## config.mk

```make
export PLATFORM = ihp-sg13g2
export DESIGN_NAME = pc_sequencer
export DESIGN_NICKNAME = d
export VERILOG_FILES = /design/src/rtl/pc_sequencer_pkg.sv /design/src/rtl/return_addr_stack.sv /design/src/rtl/pc_sequencer.sv
export SDC_FILE = /design/constraint.sdc
export NUM_CORES = 1
export LEC_CHECK = 0
export BUFFER_PORTS_ARGS = -buffer_cell sg13g2_buf_2
export CAP_MARGIN = 20
export CELL_PAD_IN_SITES_DETAIL_PLACEMENT = 1
export CELL_PAD_IN_SITES_GLOBAL_PLACEMENT = 2
export CORE_ASPECT_RATIO = 1.5
export CORE_UTILIZATION = 42
export DETAILED_ROUTE_END_ITERATION = 16
export PLACE_DENSITY_LB_ADDON = 0.1
export SKIP_CTS_REPAIR_TIMING = 1
export SYNTH_ARGS = -nofsm -noshare
export SYNTH_HDL_FRONTEND = slang
export SYNTH_HIERARCHICAL = 1
export SYNTH_SLANG_ARGS = --single-unit
```

## constraint.sdc

```tcl
create_clock -name clk -period 2.08 [get_ports clk]
set_input_delay 0.416 -clock clk [delete_from_list [all_inputs] [get_ports clk]]
set_output_delay 0.416 -clock clk [all_outputs]
set_load 0.02 [all_outputs]
```

## src/rtl/pc_sequencer_pkg.sv

```systemverilog
`default_nettype none
// ----------------------------------------------------------------------------
// pc_sequencer_pkg : shared types and defaults for the fetch PC sequencer
// Revision 1.0
// ----------------------------------------------------------------------------
package pc_sequencer_pkg;

    localparam int PC_W_DEF     = 8;
    localparam int RESET_PC_DEF = 0;

    typedef enum logic [0:0] {
        RUN    = 1'b0,
        HALTED = 1'b1
    } pc_state_t;

    typedef enum logic [2:0] {
        SRC_SEQ  = 3'd0,
        SRC_BR   = 3'd1,
        SRC_JMP  = 3'd2,
        SRC_RET  = 3'd3,
        SRC_HOLD = 3'd4
    } pc_src_t;

endpackage
`default_nettype wire

```

## src/rtl/return_addr_stack.sv

```systemverilog
`default_nettype none
// ----------------------------------------------------------------------------
// return_addr_stack : circular return-address stack, oldest entry overwritten
// when full. Revision 1.0
// ----------------------------------------------------------------------------
module return_addr_stack #(
    parameter int DEPTH = 4,
    parameter int W     = 8
) (
    input  logic         clk,
    input  logic         rst_n,
    input  logic         push,
    input  logic         pop,
    input  logic [W-1:0] din,
    output logic [W-1:0] top,
    output logic         empty,
    output logic         full,
    output logic         err_pulse
);

    localparam int PTR_W = $clog2(DEPTH);
    localparam int CNT_W = PTR_W + 1;

    logic [W-1:0]     r_mem [DEPTH];
    logic [PTR_W-1:0] r_wp;
    logic [CNT_W-1:0] r_cnt;
    logic [PTR_W-1:0] w_top_idx;

    // r_wp is the next write slot, so the most recent entry sits just below it
    assign w_top_idx = r_wp - PTR_W'(1);
    assign top       = r_mem[w_top_idx];
    assign empty     = (r_cnt == '0);
    assign full      = (r_cnt == CNT_W'(DEPTH));
    assign err_pulse = (push & full) | (pop & ~push & empty);

    always_ff @(posedge clk or negedge rst_n) begin
        if (!rst_n) begin
            r_wp  <= '0;
            r_cnt <= '0;
        end else if (push) begin
            r_wp <= r_wp + PTR_W'(1);
            if (!full) begin
                r_cnt <= r_cnt + CNT_W'(1);
            end
        end else if (pop && !empty) begin
            r_wp  <= w_top_idx;
            r_cnt <= r_cnt - CNT_W'(1);
        end
    end

    always_ff @(posedge clk) begin
        if (push) begin
            r_mem[r_wp] <= din;
        end
    end

endmodule
`default_nettype wire

```

## src/rtl/pc_sequencer.sv

```systemverilog
`default_nettype none
// ----------------------------------------------------------------------------
// pc_sequencer : fetch PC selection, pipeline flush, halt/resume and RAS
// Revision 1.0
// ----------------------------------------------------------------------------
module pc_sequencer
    import pc_sequencer_pkg::*;
#(
    parameter int              PC_W      = PC_W_DEF,
    parameter int              RAS_DEPTH = 4,
    parameter logic [PC_W-1:0] RESET_PC  = PC_W'(RESET_PC_DEF)
) (
    input  logic            clk,
    input  logic            rst_n,
    input  logic            stall,
    input  logic            br_taken,
    input  logic [PC_W-1:0] br_target,
    input  logic            jmp_valid,
    input  logic [PC_W-1:0] jmp_target,
    input  logic            call,
    input  logic            ret_valid,
    input  logic [PC_W-1:0] id_pc_plus1,
    input  logic            halt_req,
    input  logic            resume,
    output logic [PC_W-1:0] pc,
    output logic [PC_W-1:0] pc_plus1,
    output logic            flush_if,
    output logic            flush_id,
    output logic            halted,
    output logic            ras_empty,
    output logic            ras_err
);

    pc_state_t       r_state;
    pc_state_t       w_state_nxt;
    pc_src_t         w_src;
    logic [PC_W-1:0] r_pc;
    logic [PC_W-1:0] w_pc_nxt;
    logic [PC_W-1:0] w_pc_plus1;
    logic [PC_W-1:0] w_ras_top;
    logic            r_flush_if;
    logic            r_flush_id;
    logic            r_ras_err;
    logic            w_flush_if_nxt;
    logic            w_flush_id_nxt;
    logic            w_push;
    logic            w_pop;
    logic            w_ras_empty;
    logic            w_ras_full_unused;
    logic            w_ras_err_pulse;

    assign w_pc_plus1 = r_pc + PC_W'(1);

    return_addr_stack #(
        .DEPTH (RAS_DEPTH),
        .W     (PC_W)
    ) u_ras (
        .clk       (clk),
        .rst_n     (rst_n),
        .push      (w_push),
        .pop       (w_pop),
        .din       (id_pc_plus1),
        .top       (w_ras_top),
        .empty     (w_ras_empty),
        .full      (w_ras_full_unused),
        .err_pulse (w_ras_err_pulse)
    );

    always_comb begin
        w_src          = SRC_HOLD;
        w_state_nxt    = r_state;
        w_push         = 1'b0;
        w_pop          = 1'b0;
        w_flush_if_nxt = 1'b0;
        w_flush_id_nxt = 1'b0;
        case (r_state)
            RUN: begin
                if (br_taken) begin
                    w_src = SRC_BR;
                end else if (jmp_valid && !stall) begin
                    w_src  = SRC_JMP;
                    w_push = call;
                end else if (ret_valid && !stall) begin
                    w_src = SRC_RET;
                    w_pop = 1'b1;
                end else if (!stall) begin
                    w_src = SRC_SEQ;
                end
                // The halt edge still redirects pc, but no flush is shown while halted
                if (halt_req && !br_taken) begin
                    w_state_nxt = HALTED;
                end else begin
                    w_flush_if_nxt = (w_src == SRC_BR) || (w_src == SRC_JMP) ||
                                     (w_src == SRC_RET);
                    w_flush_id_nxt = (w_src == SRC_BR);
                end
            end
            HALTED: begin
                if (resume && !halt_req) begin
                    w_state_nxt = RUN;
                end
            end
            default: begin
                w_state_nxt = RUN;
            end
        endcase
    end

    always_comb begin
        w_pc_nxt = r_pc;
        case (w_src)
            SRC_SEQ:  w_pc_nxt = w_pc_plus1;
            SRC_BR:   w_pc_nxt = br_target;
            SRC_JMP:  w_pc_nxt = jmp_target;
            SRC_RET:  w_pc_nxt = w_ras_empty ? RESET_PC : w_ras_top;
            SRC_HOLD: w_pc_nxt = r_pc;
            default:  w_pc_nxt = r_pc;
        endcase
    end

    always_ff @(posedge clk or negedge rst_n) begin
        if (!rst_n) begin
            r_state    <= RUN;
            r_pc       <= RESET_PC;
            r_flush_if <= 1'b0;
            r_flush_id <= 1'b0;
            r_ras_err  <= 1'b0;
        end else begin
            r_state    <= w_state_nxt;
            r_pc       <= w_pc_nxt;
            r_flush_if <= w_flush_if_nxt;
            r_flush_id <= w_flush_id_nxt;
            r_ras_err  <= r_ras_err | w_ras_err_pulse;
        end
    end

    assign pc        = r_pc;
    assign pc_plus1  = w_pc_plus1;
    assign flush_if  = r_flush_if;
    assign flush_id  = r_flush_id;
    assign halted    = (r_state == HALTED);
    assign ras_empty = w_ras_empty;
    assign ras_err   = r_ras_err;

endmodule
`default_nettype wire

```

* Yosys cells after proc, flatten, opt, wreduce, memory -nomap -nowiden
Memory sizes are Yosys's and may differ from the RTL's.
Index checks and enable logic that the tools add are counted.
** Cells by class
- Add/sub/neg operators :: 5
- Equal/unequal tests :: 8
- Muxes and demuxes :: 29
- Bitwise operators :: 7
- Reductions and logical operators :: 16
** Operators by type and width (number)
- $pmux 8 s4 :: 1
- $mux 3 :: 9
- $mux 1 :: 15
- $eq 3x2->1 const B :: 4
- $add 8x1->8 const B :: 1
- $mux 8 :: 1
- $eq 3x1->1 const B :: 2
- $logic_not 3->1 :: 2
- $logic_and 1x1->1 :: 5
- $logic_not 1->1 :: 4
- $mux 2 :: 2
- $reduce_bool 4->1 :: 1
- $add 3x1->3 const B :: 1
- $and 1x1->1 :: 3
- $eq 3x3->1 const B :: 1
- $sub 3x1->3 const B :: 1
- $add 2x1->2 const B :: 1
- $logic_or 1x1->1 :: 2
- $ne 2x2->1 const B :: 1
- $not 1->1 :: 2
- $or 1x1->1 :: 2
- $pmux 1 s2 :: 1
- $reduce_and 2->1 :: 1
- $reduce_bool 2->1 :: 1
- $sub 2x1->2 const B :: 1
** Word-level totals
- Register bits :: 17
- Memory bits (writable) :: 32
- Input bits :: 33
- Output and inout bits :: 21
- Word-level logic and storage cells :: 73
- Memories :: 1
** Memory list
- u_ras.r_mem :: depth 4, bits a word 8, read ports 1, clocked after memory_dff 0, write ports 1, RTL line return_addr_stack.sv:24 : logic [W-1:0] r_mem [DEPTH];

* Logic depth before layout (Yosys ltp)
Gate-level depths: netlist (run 1).
- Depth after elaboration :: 11
- Gate-level depth with buffers :: 9
- Depth with buffers taken out :: 5

* Cells and area by module
Netlist (run 1), hierarchy kept.
** Modules (own cells, without submodules)
- return_addr_stack :: instances 1, cells an instance 122, area each 3209.6 um^2
- pc_sequencer :: instances 1, cells an instance 130, area each 1765.1 um^2

* Worst setup path after synthesis (run 1)
Ideal clock, no wire load.
- Path type :: input port to flip-flop
- From :: input br_taken
- To :: memory u_ras.r_mem[2][0]
- Setup time :: 0.118 ns
- Arrival time :: 1.429 ns
- Data required time :: 1.962 ns
- Slack :: 0.533 ns
- Stages :: 7
- Path buffers :: 3
- Path through :: or3_1 buf_4 nor2_1 buf_4 nand3b_1 buf_2 mux2_1
** On the way
- Cells in the longest elaborated chain, start to end :: 4
** Ends and longest elaborated chain
- start, declared :: RTL line pc_sequencer.sv:16 : input logic br_taken,
- $mux 1 :: RTL line pc_sequencer.sv:78 : if (br_taken) begin
- $mux 1 :: RTL line pc_sequencer.sv:76 : case (r_state)
- named net w_push :: RTL line pc_sequencer.sv:46 : logic w_push;
- $mux 1 :: RTL line return_addr_stack.sv:52 : if (push) begin
- $mux 1 (implied by the code) :: RTL line return_addr_stack.sv:53 : r_mem[r_wp] <= din;
- end, declared :: RTL line return_addr_stack.sv:24
The timed path passes the listed nets, and every way through them passes these cells.

* Worst setup path after layout (run 1)
- From :: register r_pc[2], in the netlist pc[2]
- To :: output pc_plus1[7]
** On the way
- Cells in the longest elaborated chain, start to end :: 1
** Ends and longest elaborated chain
- start, declared :: RTL line pc_sequencer.sv:37 : logic [PC_W-1:0] r_pc;
- start signal, assigned :: RTL line pc_sequencer.sv:130 : r_pc <= w_pc_nxt;
- $add 8x1->8 :: RTL line pc_sequencer.sv:52 : assign w_pc_plus1 = r_pc + PC_W'(1);
- end, declared :: RTL line pc_sequencer.sv:26 : output logic [PC_W-1:0] pc_plus1,
No other way between the ends.

==> impl_metrics.py, run 1 <==
metrics = {
    "worst_setup_path": {
        "crit_path_top_delay_cell": "dfrbpq_1",
        "start_kind": "register",
        "crit_arrival_ps": 1120,
        "worstPathCellList": "nand3_1, nor3_1, xnor2_1, buf_2",
        "critPathTopFamily": "simple AND/OR/NAND/NOR gates",
        "r2r_slack_ps": 700,
        "r2r-end": "u_ras/r_mem[0][0]",
        "cp-startpoint": "pc[2]",
        "critPathMaxFanout": 6,
        "cp-end-kind": "output pin",
        "required_ps": 1660,
        "cp_slowest_stage_delay_ps": 260,
        "r2r_cells": 6,
        "r2r_start": "halted",
        "crit_buf_inv": 1,
        "crit_type": "reg2out",
    },
    "final_layout": {
        "fillerInstances": 776,
        "area_growth_pct": 16.3,
        "antenna_cells": 0,
        "instances_no_fill": 357,
        "stdcell_area_um2": 5770,
        "nNetsFinal": 385,
        "drive_above_1_share_pct": 20.2,
        "multiInputGateArea_um2": 2190,
        "seq_area_um2": 2400,
    },
    "clock_network": {
        "clk_latency_ps": 230,
        "clkTransAtPathRegs_ps": 50,
        "cts_root_buffer": "buf_4",
        "cts_inserted_buffers": 9,
        "cts_buffer_depth": 2,
        "cts_tree": "built",
        "cts-htree-levels": 3,
        "clock-sinks": 49,
    },
    "job": {
        "drv_cap": 0,
    },
    "floorplan": {
        "rows": 34,
        "ios": 54,
        "core_um2": 11400,
        "start_util_pct": 43.8,
        "die_area_um2": 20800,
        "die_w_um": 124,
        "fp.dieH_um": 168,
        "n_tap_cell": 0,
    },
    "place": {
        "dpl-instance-area_um2": 5600,
        "hpwlAfterDp_um": 7820,
        "portBuffers": 53,
        "place_congestion": 0.510,
        "dpl.cell_count": 341,
    },
    "detailed_routing": {
        "dr_total_vias": 2089,
        "drtPass1Iterations": 4,
        "routed_wl_um": 9660,
        "routed_via_density": 5.85,
        "drt-initial-drc-count": 50,
        "antenna_left": 0,
        "drc": 0,
        "wl_per_cell_um": 27.0,
    },
    "power_and_ir_drop": {
        "p_sw_share_pct": 26.9,
        "switching_power_mw": 0.902,
        "share_comb_of_total_power_pct": 31.2,
        "p_leak_nw": 341,
        "p_seq_share_pct": 57.4,
        "p_clk_share_pct": 11.4,
        "cell_internal_pwr_mw": 2.45,
        "power.density_nw_per_um2": 582,
        "vdd_ir_drop_max_mv": 6.30,
    },
    "timing": {
        "setup_viol": 0,
        "min_period_ps": 1540,
        "hold_viol": 0,
        "fmax_mhz": 650,
        "worst_pin_slew_ps": 360,
        "max_slew_margin_pct": 85.6,
        "period_share_pct": 74.0,
        "drv_fanout": 0,
        "rsz0062_at_grt": "false",
        "drv_slew": 0,
        "fin_skew_ps": 4.43,
        "tns_ps": 0,
    },
    "synthesis": {
        "avgSynthCellArea_um2": 19.8,
        "syn_inst": 251,
        "yosys_warnings": 4,
        "synth_area_um2": 4970,
    },
    "min_path": {
        "hp-start": "ras_err",
        "holdPathStages": 1,
        "holdPathEnd": "ras_err",
        "hold_class": "reg2reg",
    },
    "global_routing": {
        "grt_pass1_vias": 2342,
        "overflow": 0,
        "track_usage_pct": 6.71,
        "grt_pass1_wl_um": 15600,
        "grt_max_degree": 9,
        "antenna_found_initial": 0,
    },
    "outcome": {
        "status": "finished, final reports clean",
    },
}
==> worst reg2reg max path: cells and delay by family (launching register included) <==
kind          cells  stage delay [ps]
mux               1              220
buf+inv           2              320
simple gates      3              540
flops             1              190
==> routing by layer <==
layer / global-route usage, % / vias up / wire [µm] / part of all wire, %
Metal4: 0 / 0 / 123 / 1.3
Metal2: 18.8 / 934 / 5700 / 59
Metal3: 9.28 / 26 / 3840 / 40
Metal5: 0 / - / 0 / 0
Metal1: - / 1129 / - / -
==> through the flow <==
step	setup WS [ps]	util (%)	hold WS, ps	total power, mW
after global placement	393	49.4	297	3.00
after floorplan	533	-	299	2.69
final	541	50.9	313	3.36
after detailed placement	351	49.4	298	3.01
after global routing	408	50.9	328	3.56
after CTS	510	50.9	318	3.40
==> cells in the final DEF, fill, tap and decap left out <==
cell / instances
a21o_1: 1
a21oi_1: 8
a221oi_1: 9
a22oi_1: 10
and2_1: 2
and3_1: 1
and4_1: 1
buf_1: 20
buf_2: 54
buf_4: 9
dfrbpq_1: 49
inv_1: 30
inv_8: 1
mux2_1: 32
mux4_1: 8
nand2_1: 17
nand2b_1: 3
nand2b_2: 1
nand3_1: 6
nand3b_1: 1
nand4_1: 3
nor2_1: 8
nor2b_1: 4
nor3_1: 10
nor3_2: 1
nor4_1: 6
nor4_2: 6
o21ai_1: 8
or2_1: 4
or3_1: 4
tiehi: 32
xnor2_1: 7
xor2_1: 1
==> power groups by stage <==
stage / logic (mW) / clock network, mW / registers (mW)
2_1_floorplan: 0.783 / 0 / 1.91
3_3_place_gp: 1.05 / 0 / 1.95
3_5_place_dp: 1.06 / 0 / 1.95
4_1_cts: 1.07 / 0.400 / 1.93
5_1_grt: 1.16 / 0.435 / 1.96
6_report: 1.05 / 0.382 / 1.93
==> how the worst max path moves through the flow <==
stage	endpoint	slack (ps)	depth (start not counted)
after detailed placement	u_ras/r_wp[1]	350	7
final	pc_plus1[7]	540	4
after global placement	u_ras/r_wp[1]	390	7
after CTS	pc_plus1[7]	510	4
after floorplan	u_ras/r_mem[2][0]	530	7
after global routing	pc_plus1[7]	410	4
==> state kept, by name, summed over array words and instances, names as in the netlist <==
| signal | flops |
|---|---|
| u_ras/r_mem | 32 |
| flush_if | 1 |
| pc | 8 |
| u_ras/r_wp | 2 |
| flush_id | 1 |
| halted | 1 |
| ras_err | 1 |
| u_ras/r_cnt | 3 |
==> layout make-up <==
cell class,count,area share (%)
Clock buffer,9,2.26
Clock inverter,7,0.660
Inverter,24,2.48
Multi-Input combinational cell,162,38.0
Sequential cell,49,41.6
Tie cell,32,4.02
Timing Repair Buffer,74,11.0
Note: power is estimated with default switching activity, not from simulation.
==> inputs of run 2 (changes only) <==
Settings changed: CORE_UTILIZATION 42 to 39.
Clock period 2.08 ns to 1.5 ns, I/O delays scaled along.
==> run 2 against run 1 <==
Global-route usage fell by 0.074 points; critical path depth unchanged; critical path type unchanged; sequential cell count stayed put; register-to-register slack lost 480 ps; utilization fell by 3.9 points.
==> impl_metrics.py, run 2 (synthesis results as in run 1) <==
metrics = {
    "power_and_ir_drop": {
        "vdd_ir_drop_max_mv": 7.38,
        "power.density_nw_per_um2": 805,
        "power_mw": 4.72,
        "p_leak_nw": 407,
    },
    "floorplan": {
        "core_um2": 12500,
        "fp.dieH_um": 173,
        "start_util_pct": 39.8,
        "ios": 54,
        "rows": 36,
        "n_tap_cell": 0,
        "die_area_um2": 22000,
        "die_w_um": 127,
    },
    "final_layout": {
        "largest_register_ffs": 32,
        "area_growth_pct": 18.0,
        "nNetsFinal": 391,
        "final_cell_mix": "57 x buf_2, 47 x dfrbpq_1, 32 x mux2_1, 32 x tiehi, 29 x inv_1",
        "fin_util_pct": 47.0,
        "final_common_cell": "buf_2",
        "antenna_cells": 0,
        "top_register": "u_ras/r_mem",
        "stdcell_area_um2": 5860,
        "drive_above_1_share_pct": 22.6,
    },
    "detailed_routing": {
        "drt-initial-drc-count": 80,
        "wl_per_cell_um": 28.2,
        "drc": 0,
        "dr_total_vias": 2104,
        "routed_via_density": 5.80,
        "antenna_left": 0,
        "routed_wl_um": 10200,
        "drtPass1Iterations": 4,
    },
    "outcome": {
        "status": "finished, final reports clean",
    },
    "worst_setup_path": {
        "crit_path_top_delay_cell": "dfrbpq_1",
        "crit_buf_inv": 1,
        "cp-end-kind": "output pin",
        "crit_type": "reg2out",
        "cp_slowest_stage_delay_ps": 250,
        "critPathMaxFanout": 6,
        "start_kind": "register",
        "critPathTopFamily": "simple AND/OR/NAND/NOR gates",
        "crit_arrival_ps": 1100,
        "worstPathCellList": "and4_2, nand3_1, xnor2_1, buf_2",
        "required_ps": 1200,
        "r2r_slack_ps": 220,
    },
    "timing": {
        "period_share_pct": 93.1,
        "hold_viol": 0,
        "rsz0062_at_grt": "true",
        "drv_slew": 0,
        "worst_pin_slew_ps": 314,
        "tns_ps": 0,
        "fmax_mhz": 716,
        "setup_viol": 0,
        "setup_slack_ps": 104,
        "drv_fanout": 0,
        "max_slew_margin_pct": 87.5,
        "fin_skew_ps": 5.42,
        "min_period_ps": 1400,
    },
    "global_routing": {
        "antenna_found_initial": 0,
        "track_usage_pct": 6.63,
        "grt_pass1_wl_um": 16000,
        "overflow": 0,
        "grt_pass1_vias": 2248,
        "grt_max_degree": 9,
    },
    "place": {
        "hpwlAfterDp_um": 8230,
        "place_congestion": 0.455,
        "dpl-instance-area_um2": 5670,
        "pre_cts_ws_ps": 115,
        "portBuffers": 53,
    },
    "clock_network": {
        "clkTransAtPathRegs_ps": 50,
        "clock-sinks": 49,
        "cts_buffer_depth": 2,
        "cts_root_buffer": "buf_4",
        "clk_latency_ps": 230,
        "cts_inserted_buffers": 9,
        "cts_tree": "built",
        "cts-htree-levels": 3,
    },
    "job": {
        "drv_cap": 0,
    },
    "min_path": {
        "hold_class": "in2async",
    },
}
## run 2: cell count changes in the layout (fill, tap and decap cells not counted), sizes merged
cell,delta
buf,+6
## run 2: stage by stage
stage                     cells  hold WS [ps]
final                       363           233
after CTS                   362           223
after detailed placement    346           305
after global routing        363           208
after floorplan             282           299
after global placement      346           298
## run 2: worst register-to-register path: stages, from the launching register on
cell	delay, ps
dfrbpq_1	310
buf_2	220
buf_1	160
nand3b_1	100
buf_2	180
mux2_1	200
## run 2: layout make-up
cell class                 instances  area (µm²)
inverter                          24         145
sequential                        49        2400
tie                               32         232
clock buffer                       9         131
timing repair buffer              80         708
fill                             868        6620
multi-input combinational        162        2200
clock inverter                     7        38.1
## run 2: power breakdown
part	total (mW)	switching [mW]	internal, mW
combinational	1.49	0.701	0.784
clock	0.547	0.311	0.236
sequential	2.69	0.283	2.40
## run 2: routing by layer
metal / wire length [µm] / track usage (%)
Metal2: 6240 / 18.7
Metal3: 3950 / 8.83
Metal4: 41 / 0
Metal5: 0 / 0
## run 2: worst paths after layout
kind,start,end,cells past startpoint
hold reg to reg,ras_err,ras_err,1
min in group clk,id_pc_plus1[1],u_ras/r_mem[3][1],2
max in group asynchronous,rst_n,pc[3],2
hold / removal,rst_n,pc[6],1
setup / recovery,pc[2],pc_plus1[6],4
setup reg to reg,u_ras/r_wp[0],u_ras/r_mem[2][7],5
